$ cat config.mk
export PLATFORM = ihp-sg13g2
export DESIGN_NAME = trap_unit
export DESIGN_NICKNAME = d
export VERILOG_FILES = /design/src/rtl/trap_unit.sv
export SDC_FILE = /design/constraint.sdc
export NUM_CORES = 1
export LEC_CHECK = 0
export BUFFER_PORTS_ARGS = -buffer_cell sg13g2_buf_2
export CORE_MARGIN = 30
export CORE_UTILIZATION = 50
export CTS_CLUSTER_DIAMETER = 60
export DETAILED_ROUTE_END_ITERATION = 7
export HOLD_SLACK_MARGIN = 0.03
export PLACE_DENSITY = 0.95
export REMOVE_ABC_BUFFERS = 1
export SYNTH_ARGS = -nofsm -noshare
export SYNTH_HDL_FRONTEND = slang
export SYNTH_SLANG_ARGS = --single-unit
$ cat constraint.sdc
create_clock -name clk -period 2.1 [get_ports clk]
set_clock_uncertainty 0.1 [all_clocks]
set_input_delay 0.105 -clock clk [delete_from_list [all_inputs] [get_ports clk]]
set_output_delay 0.105 -clock clk [all_outputs]
set_load 0.03 [all_outputs]
$ cat src/rtl/trap_unit.sv
// Machine-mode trap/mret sequencer: prioritises interrupts and exceptions at commit, drives CSR writes and the fetch redirect.
// Latency: interrupt lines are visible SYNC_STAGES cycles after they change; each trap or mret takes 3 cycles (detect, write, redirect).
// Backpressure: there is no handshake; FLUSH_SM/STALL_SM hold the pipeline while a sequence runs, and commit inputs are ignored outside IDLE.
module trap_unit #(
  parameter int SYNC_STAGES = 2
) (
  input  logic        clk,
  input  logic        reset_n,
  input  logic        COMMIT_VALID_SM,
  input  logic [31:0] COMMIT_PC_SM,
  input  logic [31:0] COMMIT_INSTR_SM,
  input  logic [8:0]  EXC_FLAGS_SM,
  input  logic [31:0] FAULT_ADR_SM,
  input  logic        MRET_SM,
  input  logic [11:0] PIPE_CSR_WADR_SM,
  input  logic [31:0] PIPE_CSR_WDATA_SM,
  input  logic        PIPE_CSR_ENABLE_SM,
  input  logic        IRQ_EXT,
  input  logic        IRQ_TIMER,
  input  logic        IRQ_SOFT,
  input  logic [31:0] MSTATUS_RC,
  input  logic [31:0] MTVEC_VALUE_RC,
  input  logic [31:0] MIE_VALUE_RC,
  input  logic [31:0] MEPC_SC,
  output logic [11:0] CSR_WADR_SM,
  output logic [31:0] CSR_WDATA_SM,
  output logic        CSR_ENABLE_SM,
  output logic        EXCEPTION_SM,
  output logic [31:0] MSTATUS_WDATA_SM,
  output logic [31:0] MIP_WDATA_SM,
  output logic [31:0] MEPC_WDATA_SM,
  output logic [31:0] MCAUSE_WDATA_SM,
  output logic [31:0] MTVAL_WDATA_SM,
  output logic        FLUSH_SM,
  output logic        STALL_SM,
  output logic        REDIRECT_VALID_SM,
  output logic [31:0] REDIRECT_PC_SM
);

  typedef enum logic [1:0] {IDLE, TRAP_WR, MRET_WR, REDIRECT} state_t;

  state_t                 state;
  logic [SYNC_STAGES-1:0] ext_sync, tim_sync, soft_sync;
  logic                   ext_s, tim_s, soft_s;
  logic [31:0]            pend, irq_active;
  logic                   is_idle, intr_take, exc_take, trap_take, mret_take;
  logic [3:0]             intr_code, exc_code, trap_code;
  logic [31:0]            trap_mcause, trap_mtval, trap_mstatus, mret_mstatus;
  logic [31:0]            tvec_base, tvec_target;

  // Registered trap/mret state
  logic [31:0] mstatus_q, mepc_q, mcause_q, mtval_q, mret_mstatus_q;
  logic        intr_q, mret_q;
  logic [3:0]  code_q;
  logic        exception_q, flush_q, redirect_q;

  // Two-or-more flop synchronisers on each asynchronous interrupt line
  always_ff @(posedge clk or negedge reset_n) begin
    if (!reset_n) begin
      ext_sync  <= '0;
      tim_sync  <= '0;
      soft_sync <= '0;
    end else begin
      ext_sync  <= {ext_sync[SYNC_STAGES-2:0], IRQ_EXT};
      tim_sync  <= {tim_sync[SYNC_STAGES-2:0], IRQ_TIMER};
      soft_sync <= {soft_sync[SYNC_STAGES-2:0], IRQ_SOFT};
    end
  end

  assign ext_s  = ext_sync[SYNC_STAGES-1];
  assign tim_s  = tim_sync[SYNC_STAGES-1];
  assign soft_s = soft_sync[SYNC_STAGES-1];

  // Pending vector: external at bit 11, timer at bit 7, software at bit 3
  assign pend         = {20'b0, ext_s, 3'b0, tim_s, 3'b0, soft_s, 3'b0};
  assign MIP_WDATA_SM = pend;
  assign irq_active   = pend & MIE_VALUE_RC;

  assign is_idle   = (state == IDLE);
  assign intr_take = is_idle && COMMIT_VALID_SM && MSTATUS_RC[3] && (irq_active != 32'b0);
  assign exc_take  = is_idle && COMMIT_VALID_SM && !intr_take && (EXC_FLAGS_SM != 9'b0);
  assign trap_take = intr_take || exc_take;
  assign mret_take = is_idle && COMMIT_VALID_SM && MRET_SM && !intr_take && (EXC_FLAGS_SM == 9'b0);

  // Cause selection: fixed priority among interrupts and among exception flags
  always_comb begin
    intr_code = 4'd7;
    if (irq_active[11])     intr_code = 4'd11;
    else if (irq_active[3]) intr_code = 4'd3;

    exc_code = 4'd0;
    if (EXC_FLAGS_SM[1])      exc_code = 4'd1;
    else if (EXC_FLAGS_SM[0]) exc_code = 4'd0;
    else if (EXC_FLAGS_SM[2]) exc_code = 4'd2;
    else if (EXC_FLAGS_SM[3]) exc_code = 4'd3;
    else if (EXC_FLAGS_SM[8]) exc_code = 4'd11;
    else if (EXC_FLAGS_SM[6]) exc_code = 4'd6;
    else if (EXC_FLAGS_SM[4]) exc_code = 4'd4;
    else if (EXC_FLAGS_SM[7]) exc_code = 4'd7;
    else if (EXC_FLAGS_SM[5]) exc_code = 4'd5;
  end

  // Trap write data derived from the committing instruction and current mstatus
  always_comb begin
    trap_code   = intr_take ? intr_code : exc_code;
    trap_mcause = intr_take ? {1'b1, 27'b0, intr_code} : {28'b0, exc_code};

    trap_mtval = 32'b0;
    if (!intr_take) begin
      case (exc_code)
        4'd0, 4'd1, 4'd4, 4'd5, 4'd6, 4'd7: trap_mtval = FAULT_ADR_SM;
        4'd2:                               trap_mtval = COMMIT_INSTR_SM;
        default:                            trap_mtval = 32'b0;
      endcase
    end

    trap_mstatus        = MSTATUS_RC;
    trap_mstatus[7]     = MSTATUS_RC[3];
    trap_mstatus[3]     = 1'b0;
    trap_mstatus[12:11] = 2'b11;

    mret_mstatus        = MSTATUS_RC;
    mret_mstatus[3]     = MSTATUS_RC[7];
    mret_mstatus[7]     = 1'b1;
    mret_mstatus[12:11] = 2'b11;
  end

  // Sequencer: captures trap/mret data on leaving IDLE and walks write -> redirect -> idle
  always_ff @(posedge clk or negedge reset_n) begin
    if (!reset_n) begin
      state          <= IDLE;
      mstatus_q      <= '0;
      mepc_q         <= '0;
      mcause_q       <= '0;
      mtval_q        <= '0;
      mret_mstatus_q <= '0;
      intr_q         <= 1'b0;
      mret_q         <= 1'b0;
      code_q         <= '0;
      exception_q    <= 1'b0;
      flush_q        <= 1'b0;
      redirect_q     <= 1'b0;
    end else begin
      case (state)
        IDLE: begin
          if (trap_take) begin
            state       <= TRAP_WR;
            mstatus_q   <= trap_mstatus;
            mepc_q      <= COMMIT_PC_SM;
            mcause_q    <= trap_mcause;
            mtval_q     <= trap_mtval;
            intr_q      <= intr_take;
            code_q      <= trap_code;
            mret_q      <= 1'b0;
            exception_q <= 1'b1;
            flush_q     <= 1'b1;
          end else if (mret_take) begin
            state          <= MRET_WR;
            mret_mstatus_q <= mret_mstatus;
            mret_q         <= 1'b1;
            flush_q        <= 1'b1;
          end
        end
        TRAP_WR: begin
          state       <= REDIRECT;
          exception_q <= 1'b0;
          mstatus_q   <= '0;
          mepc_q      <= '0;
          mcause_q    <= '0;
          mtval_q     <= '0;
          redirect_q  <= 1'b1;
        end
        MRET_WR: begin
          state      <= REDIRECT;
          redirect_q <= 1'b1;
        end
        REDIRECT: begin
          state      <= IDLE;
          redirect_q <= 1'b0;
          flush_q    <= 1'b0;
        end
        default: state <= IDLE;
      endcase
    end
  end

  assign EXCEPTION_SM     = exception_q;
  assign MSTATUS_WDATA_SM = mstatus_q;
  assign MEPC_WDATA_SM    = mepc_q;
  assign MCAUSE_WDATA_SM  = mcause_q;
  assign MTVAL_WDATA_SM   = mtval_q;
  assign FLUSH_SM         = flush_q;
  assign STALL_SM         = flush_q;

  // Redirect target uses live mtvec/mepc so writes retired just before the trap are seen
  assign tvec_base   = {MTVEC_VALUE_RC[31:2], 2'b00};
  assign tvec_target = (intr_q && (MTVEC_VALUE_RC[1:0] == 2'b01))
                       ? tvec_base + {26'b0, code_q, 2'b00} : tvec_base;

  assign REDIRECT_VALID_SM = redirect_q;
  assign REDIRECT_PC_SM    = redirect_q ? (mret_q ? MEPC_SC : tvec_target) : 32'b0;

  // CSR write port arbitration: pipeline passthrough in IDLE unless trapping, mstatus restore in MRET_WR
  always_comb begin
    CSR_ENABLE_SM = 1'b0;
    CSR_WADR_SM   = 12'b0;
    CSR_WDATA_SM  = 32'b0;
    if (state == MRET_WR) begin
      CSR_ENABLE_SM = 1'b1;
      CSR_WADR_SM   = 12'h300;
      CSR_WDATA_SM  = mret_mstatus_q;
    end else if (is_idle && !trap_take && PIPE_CSR_ENABLE_SM) begin
      CSR_ENABLE_SM = 1'b1;
      CSR_WADR_SM   = PIPE_CSR_WADR_SM;
      CSR_WDATA_SM  = PIPE_CSR_WDATA_SM;
    end
  end

endmodule
==> results.sh, run 1 <==
export IMPL_ant_nets=0
export IMPL_slew_viol_final=0
export IMPL_synth_top_cell_area_share=0.4952
export IMPL_dr_pass1_iters=5
export IMPL_critPathSlowestCell="dlygate4sd3_1"
export IMPL_irDropWorstVdd_mv=7.371
export IMPL_io_pins=526
export IMPL_cts_sinks=145
export IMPL_cap_viol_max_count=0
export IMPL_drive_gt1_frac=0.3240
export IMPL_crit_path_end_kind="primary output"
export IMPL_cts_tree="built"
export IMPL_p_leak_nw=612.5
export IMPL_synth_area_per_cell_um2=16.19
export IMPL_drv_fanout=1
export IMPL_worstReg2RegStart="state[0]"
export IMPL_min_period_ns=2.003
export IMPL_std_cell_rows=44
export IMPL_grt_use_total=0.1574
export IMPL_place_congestion=0.6559
export IMPL_port_buffers=437
export IMPL_via_per_inst=6.566
export IMPL_diodes=0
export IMPL_yosysWarnings=1
export IMPL_clk_root_buffer_cell="buf_8"
export IMPL_seq_area_frac_synth=0.4952
export IMPL_hp_start="MIE_VALUE_RC[11]"
export IMPL_grt_overflow=0
export IMPL_chipHeight_um=229.4
export IMPL_grt_pass1_wl_mm=88.24
export IMPL_cp_required_ns=1.89
export IMPL_regArea_um2=7103
export IMPL_hold_viol=0
export IMPL_setup_viol=0
export IMPL_critPathMaxStageDelay_ns=0.36
export IMPL_n_fill_cell=920
export IMPL_power_mw=13.32
export IMPL_status="finished with violations"
export IMPL_clk_path_buf_depth=3
export IMPL_worstPathArrival_ns=1.80
export IMPL_synthCells=886
export IMPL_powerDensity_nw_per_um2=596.3
export IMPL_n_tap_cell=0
export IMPL_path_delay_family="buffers and inverters"
export IMPL_die_x_um=229.4
export IMPL_critical_path_class="in2out"
export IMPL_fp_coreArea_um2=28100
export IMPL_fp_dieArea_um2=52620
export IMPL_synth_top_cells_by_area="dfrbpq_1 (50%), a22oi_1 (7.1%), buf_1 (5.1%)"
export IMPL_cts_buffers=49
export IMPL_synthTopCellsByCount="dfrbpq_1 (145), buf_1 (101), a22oi_1 (94), inv_1 (75), o21ai_1 (65)"
export IMPL_fmax_mhz=499.2
export IMPL_cp_start_kind="primary input"
export IMPL_first_iter_violations=1158
export IMPL_setup_worst_path_start="EXC_FLAGS_SM[1]"
export IMPL_cts_clk_slew_worst_paths_ns=0.02
export IMPL_grt_pass1_vias=9962
export IMPL_multi_input_area_um2=5641
export IMPL_initial_core_util=0.5106
export IMPL_hp_class="in2reg"
export IMPL_grt_max_degree=17
export IMPL_fin_cells=1577
export IMPL_finalCritPeriodShare=0.9539
export IMPL_synth_most_common_cell="dfrbpq_1"
export IMPL_ys_dominant_reg_cell="dfrbpq_1"
export IMPL_antenna_found_initial=0
export IMPL_slew_headroom=0.8090
export IMPL_dp_cells=1366
export IMPL_yosys_area_top_type="dfrbpq_1"
export IMPL_clk_latency_ns=0.36
export IMPL_worstMarginPinSlew_ns=0.4789
export IMPL_drt_total_wl_mm=65.09
export IMPL_synth_seq_cells=145
export IMPL_cp_num_buf_inv=5
export IMPL_nNetsFinal=1849
export IMPL_htreeDepth=5
export IMPL_drc_errors=0
export IMPL_synth_distinct_cells=35
export IMPL_holdWs_ns=0.06719
export IMPL_crit_chain="dlygate4sd3_1 -> buf_2 -> nor2_2 -> and3_1 -> nand2_1 -> nand2b_2 -> and3_2 -> buf_1 -> buf_2 -> a21o_1 -> buf_2"
export IMPL_violations="max-fanout violations"
export IMPL_vias=10360
export IMPL_netlist_area_um2=14350
export IMPL_wl_per_cell_um=41.27
export IMPL_cp_max_fo=8
export IMPL_syn_to_final_growth_pct=55.64
export IMPL_dpl_hpwl_mm=43.46
export IMPL_critPathMostFrequentCell="buf_2"
[placed cells by master (no fill, tap or decap), drive strengths merged]
| master | count |
|---|---|
| and2 | 48 |
| and4 | 4 |
| or3 | 4 |
| a21oi | 43 |
| nor2 | 33 |
| nand2b | 8 |
| inv | 90 |
| o21ai | 65 |
| or4 | 3 |
| dfrbpq | 145 |
| tielo | 57 |
| nand3 | 19 |
| or2 | 2 |
| nor4 | 1 |
| nand2 | 54 |
| a221oi | 1 |
| buf | 614 |
| nor3 | 21 |
| nand4 | 16 |
| dlygate4sd3 | 137 |
| xnor2 | 12 |
| xor2 | 2 |
| and3 | 14 |
| a21o | 45 |
| a22oi | 94 |
| nor2b | 4 |
| mux2 | 35 |
| nand3b | 6 |
[flip-flops by register name, summed over array words and instances, names as in the netlist]
name               cells
FLUSH_SM               1
MCAUSE_WDATA_SM        5
MEPC_WDATA_SM         32
MSTATUS_WDATA_SM      30
MTVAL_WDATA_SM        32
REDIRECT_VALID_SM      1
code_q                 4
ext_sync               2
intr_q                 1
mret_mstatus_q        30
mret_q                 1
soft_sync              2
state                  2
tim_sync               2
[through the flow]
stage               utilization  setup WS (ns)  area [µm²]  setup TNS (ns)
finish                   0.7947        0.09687       22330               0
global route             0.7947      -0.007724       22330        -0.01076
CTS                      0.7920       0.005567       22260               0
detailed placement       0.6555         0.2715       18420               0
global placement         0.6555         0.3484       18420               0
floorplan                     -         -2.656       13560         -251.78
[final cells by class]
type                       count  area share
clock inverter                15    0.003656
inverter                      75     0.01828
multi-input combinational    534      0.2526
tie                           57     0.01852
sequential                   145      0.3181
timing repair buffer         702      0.3215
clock buffer                  49     0.06735
[routing by layer]
metal	vias to the layer above	wire (µm)	global-route usage
Metal1	4423	-	-
Metal2	4958	29690	0.3825
Metal3	947	26710	0.2243
Metal4	27	8406	0.04350
Metal5	-	287	0.001335
[repair_timing]
action,in CTS,in global routing
endpoints found under the setup margin,13,45
hold buffers,137,0
setup buffers,1,9
hold endpoints to repair,140,0
resized for setup,3,5
pin swaps,1,5
[worst min-delay path: cells and delay by family]
kind / cells / cell delay, ns
compound gates: 2 / 0.22
simple gates: 1 / 0.10
buf+inv: 1 / 0.07
[final timing paths]
| path | endpoint | slack, ns | depth (start not counted) |
|---|---|---|---|
| min in group asynchronous | MEPC_WDATA_SM[15] | 0.28 | 2 |
| max in group asynchronous | MSTATUS_WDATA_SM[9] | 0.82 | 5 |
| min reg2reg | soft_sync[1] | 0.09 | 0 |
| max | CSR_WDATA_SM[24] | 0.1 | 11 |
| max reg2reg | MEPC_WDATA_SM[26] | 0.12 | 9 |
| min | code_q[3] | 0.07 | 4 |
[kinds of logic after synthesis]
| family | share of synthesized area |
|---|---|
| AOI/OAI and AO/OA | 0.1810 |
| xor gates and xnor gates | 0.01417 |
| buffers and inverters | 0.1116 |
| DFF | 0.4952 |
| muxes | 0.04427 |
| other | 0.0005059 |
| and+or+nand+nor | 0.1533 |
[power by group]
part	internal, mW	switching [mW]
Sequential	4.83	0.428
Clock	2.28	1.14
Combinational	1.52	3.11
Total	8.63	4.68
No activity file was read; power rests on OpenSTA's default activity.
==> run 2: changes to the inputs <==
Settings changed: PLACE_DENSITY 0.95 to 0.89.
==> run 2 against run 1 <==
Compared with the run above:
- the flow still finishes with violations (max-fanout violations)
- clock power about the same
- first-iteration DRC count decreased by 11%
- largest power group unchanged
- via count down 3.0%
- largest cell class unchanged
==> results.sh, run 2 (synthesis results as in run 1) <==
export IMPL_hp_class="in2reg"
export IMPL_setup_viol=0
export IMPL_mostFrequentLayoutCells="buf_2 (449), dfrbpq_1 (145), dlygate4sd3_1 (137), buf_1 (108), a22oi_1 (94)"
export IMPL_cts_buffers=49
export IMPL_wl_metal2_mm=29.44
export IMPL_reg2reg_depth=9
export IMPL_multi_input_area_um2=5641
export IMPL_fp_dieArea_um2=52620
export IMPL_nNetsFinal=1844
export IMPL_violations="max-fanout violations"
export IMPL_fp_coreArea_um2=28100
export IMPL_power_mw=13.18
export IMPL_drc_errors=0
export IMPL_regArea_um2=7103
export IMPL_clk_root_buffer_cell="buf_8"
export IMPL_place_congestion=0.6504
export IMPL_port_buffers=437
export IMPL_drt_total_wl_mm=62.33
export IMPL_grt_use_total=0.1506
export IMPL_fmax_mhz=508.8
export IMPL_vias=10040
export IMPL_n_tap_cell=0
export IMPL_grt_pass1_wl_mm=84.70
export IMPL_n_fill_cell=928
export IMPL_slew_viol_final=0
export IMPL_finalCritPeriodShare=0.9358
export IMPL_worstMarginPinSlew_ns=0.4780
export IMPL_dpl_hpwl_mm=40.89
export IMPL_initial_core_util=0.5106
export IMPL_cts_tree="built"
export IMPL_die_x_um=229.4
export IMPL_hold_viol=0
export IMPL_metal4_length_mm=6.694
export IMPL_wl_per_cell_um=39.65
export IMPL_ant_nets=0
export IMPL_fin_util=0.7938
export IMPL_clk_path_buf_depth=3
export IMPL_grt_pass1_vias=9637
export IMPL_powerDensity_nw_per_um2=590.8
export IMPL_cp_required_ns=1.89
export IMPL_cts_sinks=145
export IMPL_dr_pass1_iters=5
export IMPL_final_common_cell="buf_2"
export IMPL_htreeDepth=5
export IMPL_min_period_ns=1.965
export IMPL_via_per_inst=6.387
export IMPL_cp_max_fo=6
export IMPL_cp_start_kind="flop"
export IMPL_io_pins=526
export IMPL_worstPathArrival_ns=1.76
export IMPL_slew_headroom=0.8094
export IMPL_critical_path_class="reg2out"
export IMPL_irDropWorstVdd_mv=7.078
export IMPL_cts_clk_slew_worst_paths_ns=0.02
export IMPL_whs_path_depth=5
export IMPL_syn_to_final_growth_pct=55.48
export IMPL_drv_fanout=1
export IMPL_chipHeight_um=229.4
export IMPL_antenna_found_initial=0
export IMPL_diodes=0
export IMPL_drive_gt1_frac=0.3276
export IMPL_wl_metal3_mm=25.97
export IMPL_p_leak_nw=613.5
export IMPL_first_iter_violations=1029
export IMPL_std_cell_rows=44
export IMPL_cap_viol_max_count=0
export IMPL_grt_max_degree=17
export IMPL_status="finished with violations"
export IMPL_crit_path_end_kind="primary output"
export IMPL_grt_overflow=0
export IMPL_clk_latency_ns=0.36
[run 2: cell count changes in the layout (fill, tap and decap cells not counted), sizes merged]
cell	previous run	this run
buf	614	609
[run 2: area by class of cell]
class                   instances  area share
inverters                      75     0.01830
repair buffers                697      0.3208
clock buffers                  49     0.06743
clock inverters                15    0.003660
multi-input cells             534      0.2529
flip-flops and latches        145      0.3184
tie cells                      57     0.01854
[run 2: worst paths after layout]
kind / startpoint / endpoint / slack [ns]
worst max-delay path: code_q[1] / REDIRECT_PC_SM[23] / 0.13
worst min-delay path: EXC_FLAGS_SM[8] / MCAUSE_WDATA_SM[3] / 0.05
worst max register to register: state[0] / MEPC_WDATA_SM[9] / 0.23
worst min register to register: soft_sync[0] / soft_sync[1] / 0.10
max in group asynchronous: reset_n / ext_sync[1] / 0.91
min in group asynchronous: reset_n / MSTATUS_WDATA_SM[25] / 0.40
[run 2: metal layers]
| layer | vias to the layer above | part of all wire | GRT usage |
|---|---|---|---|
| Metal1 | 4421 | - | - |
| Metal4 | 18 | 0.11 | 0.03217 |
| Metal3 | 795 | 0.42 | 0.2183 |
| Metal5 | - | 0.0036 | 0.001602 |
| Metal2 | 4807 | 0.47 | 0.3704 |
[run 2: per-stage QoR]
stage,cell area (µm²),TNS (ns),worst slack [ns],hold slack [ns],std cells
finish,22310,0,0.1348,0.05445,1572
global route,22310,-0.002151,-0.002151,0.06048,1572
global placement,18380,0,0.3724,0.08579,1359
floorplan,13560,-251.78,-2.656,0.03723,811
CTS,22200,0,0.02271,0.03838,1560
detailed placement,18380,0,0.3117,0.08422,1359
[run 2: critical path, stage by stage (launching register included)]
cell,delay (ns)
dfrbpq_1,0.23
a21o_1,0.13
a221oi_1,0.19
or3_2,0.20
buf_1,0.13
a21oi_1,0.11
and3_1,0.11
nor3_1,0.14
buf_2,0.16
[run 2: what timing repair did]
| action | CTS | global route |
|---|---|---|
| hold buffers | 137 | 0 |
| gates resized for setup | 2 | 6 |
| hold endpoints to repair | 135 | 0 |
| pin swaps | 0 | 6 |
| setup buffers | 0 | 12 |
| endpoints found under the setup margin | 25 | 45 |
[run 2: where the power goes]
part	internal (mW)	switching, mW
clock network	2.28	1.12
logic	1.51	3.01
registers	4.84	0.420
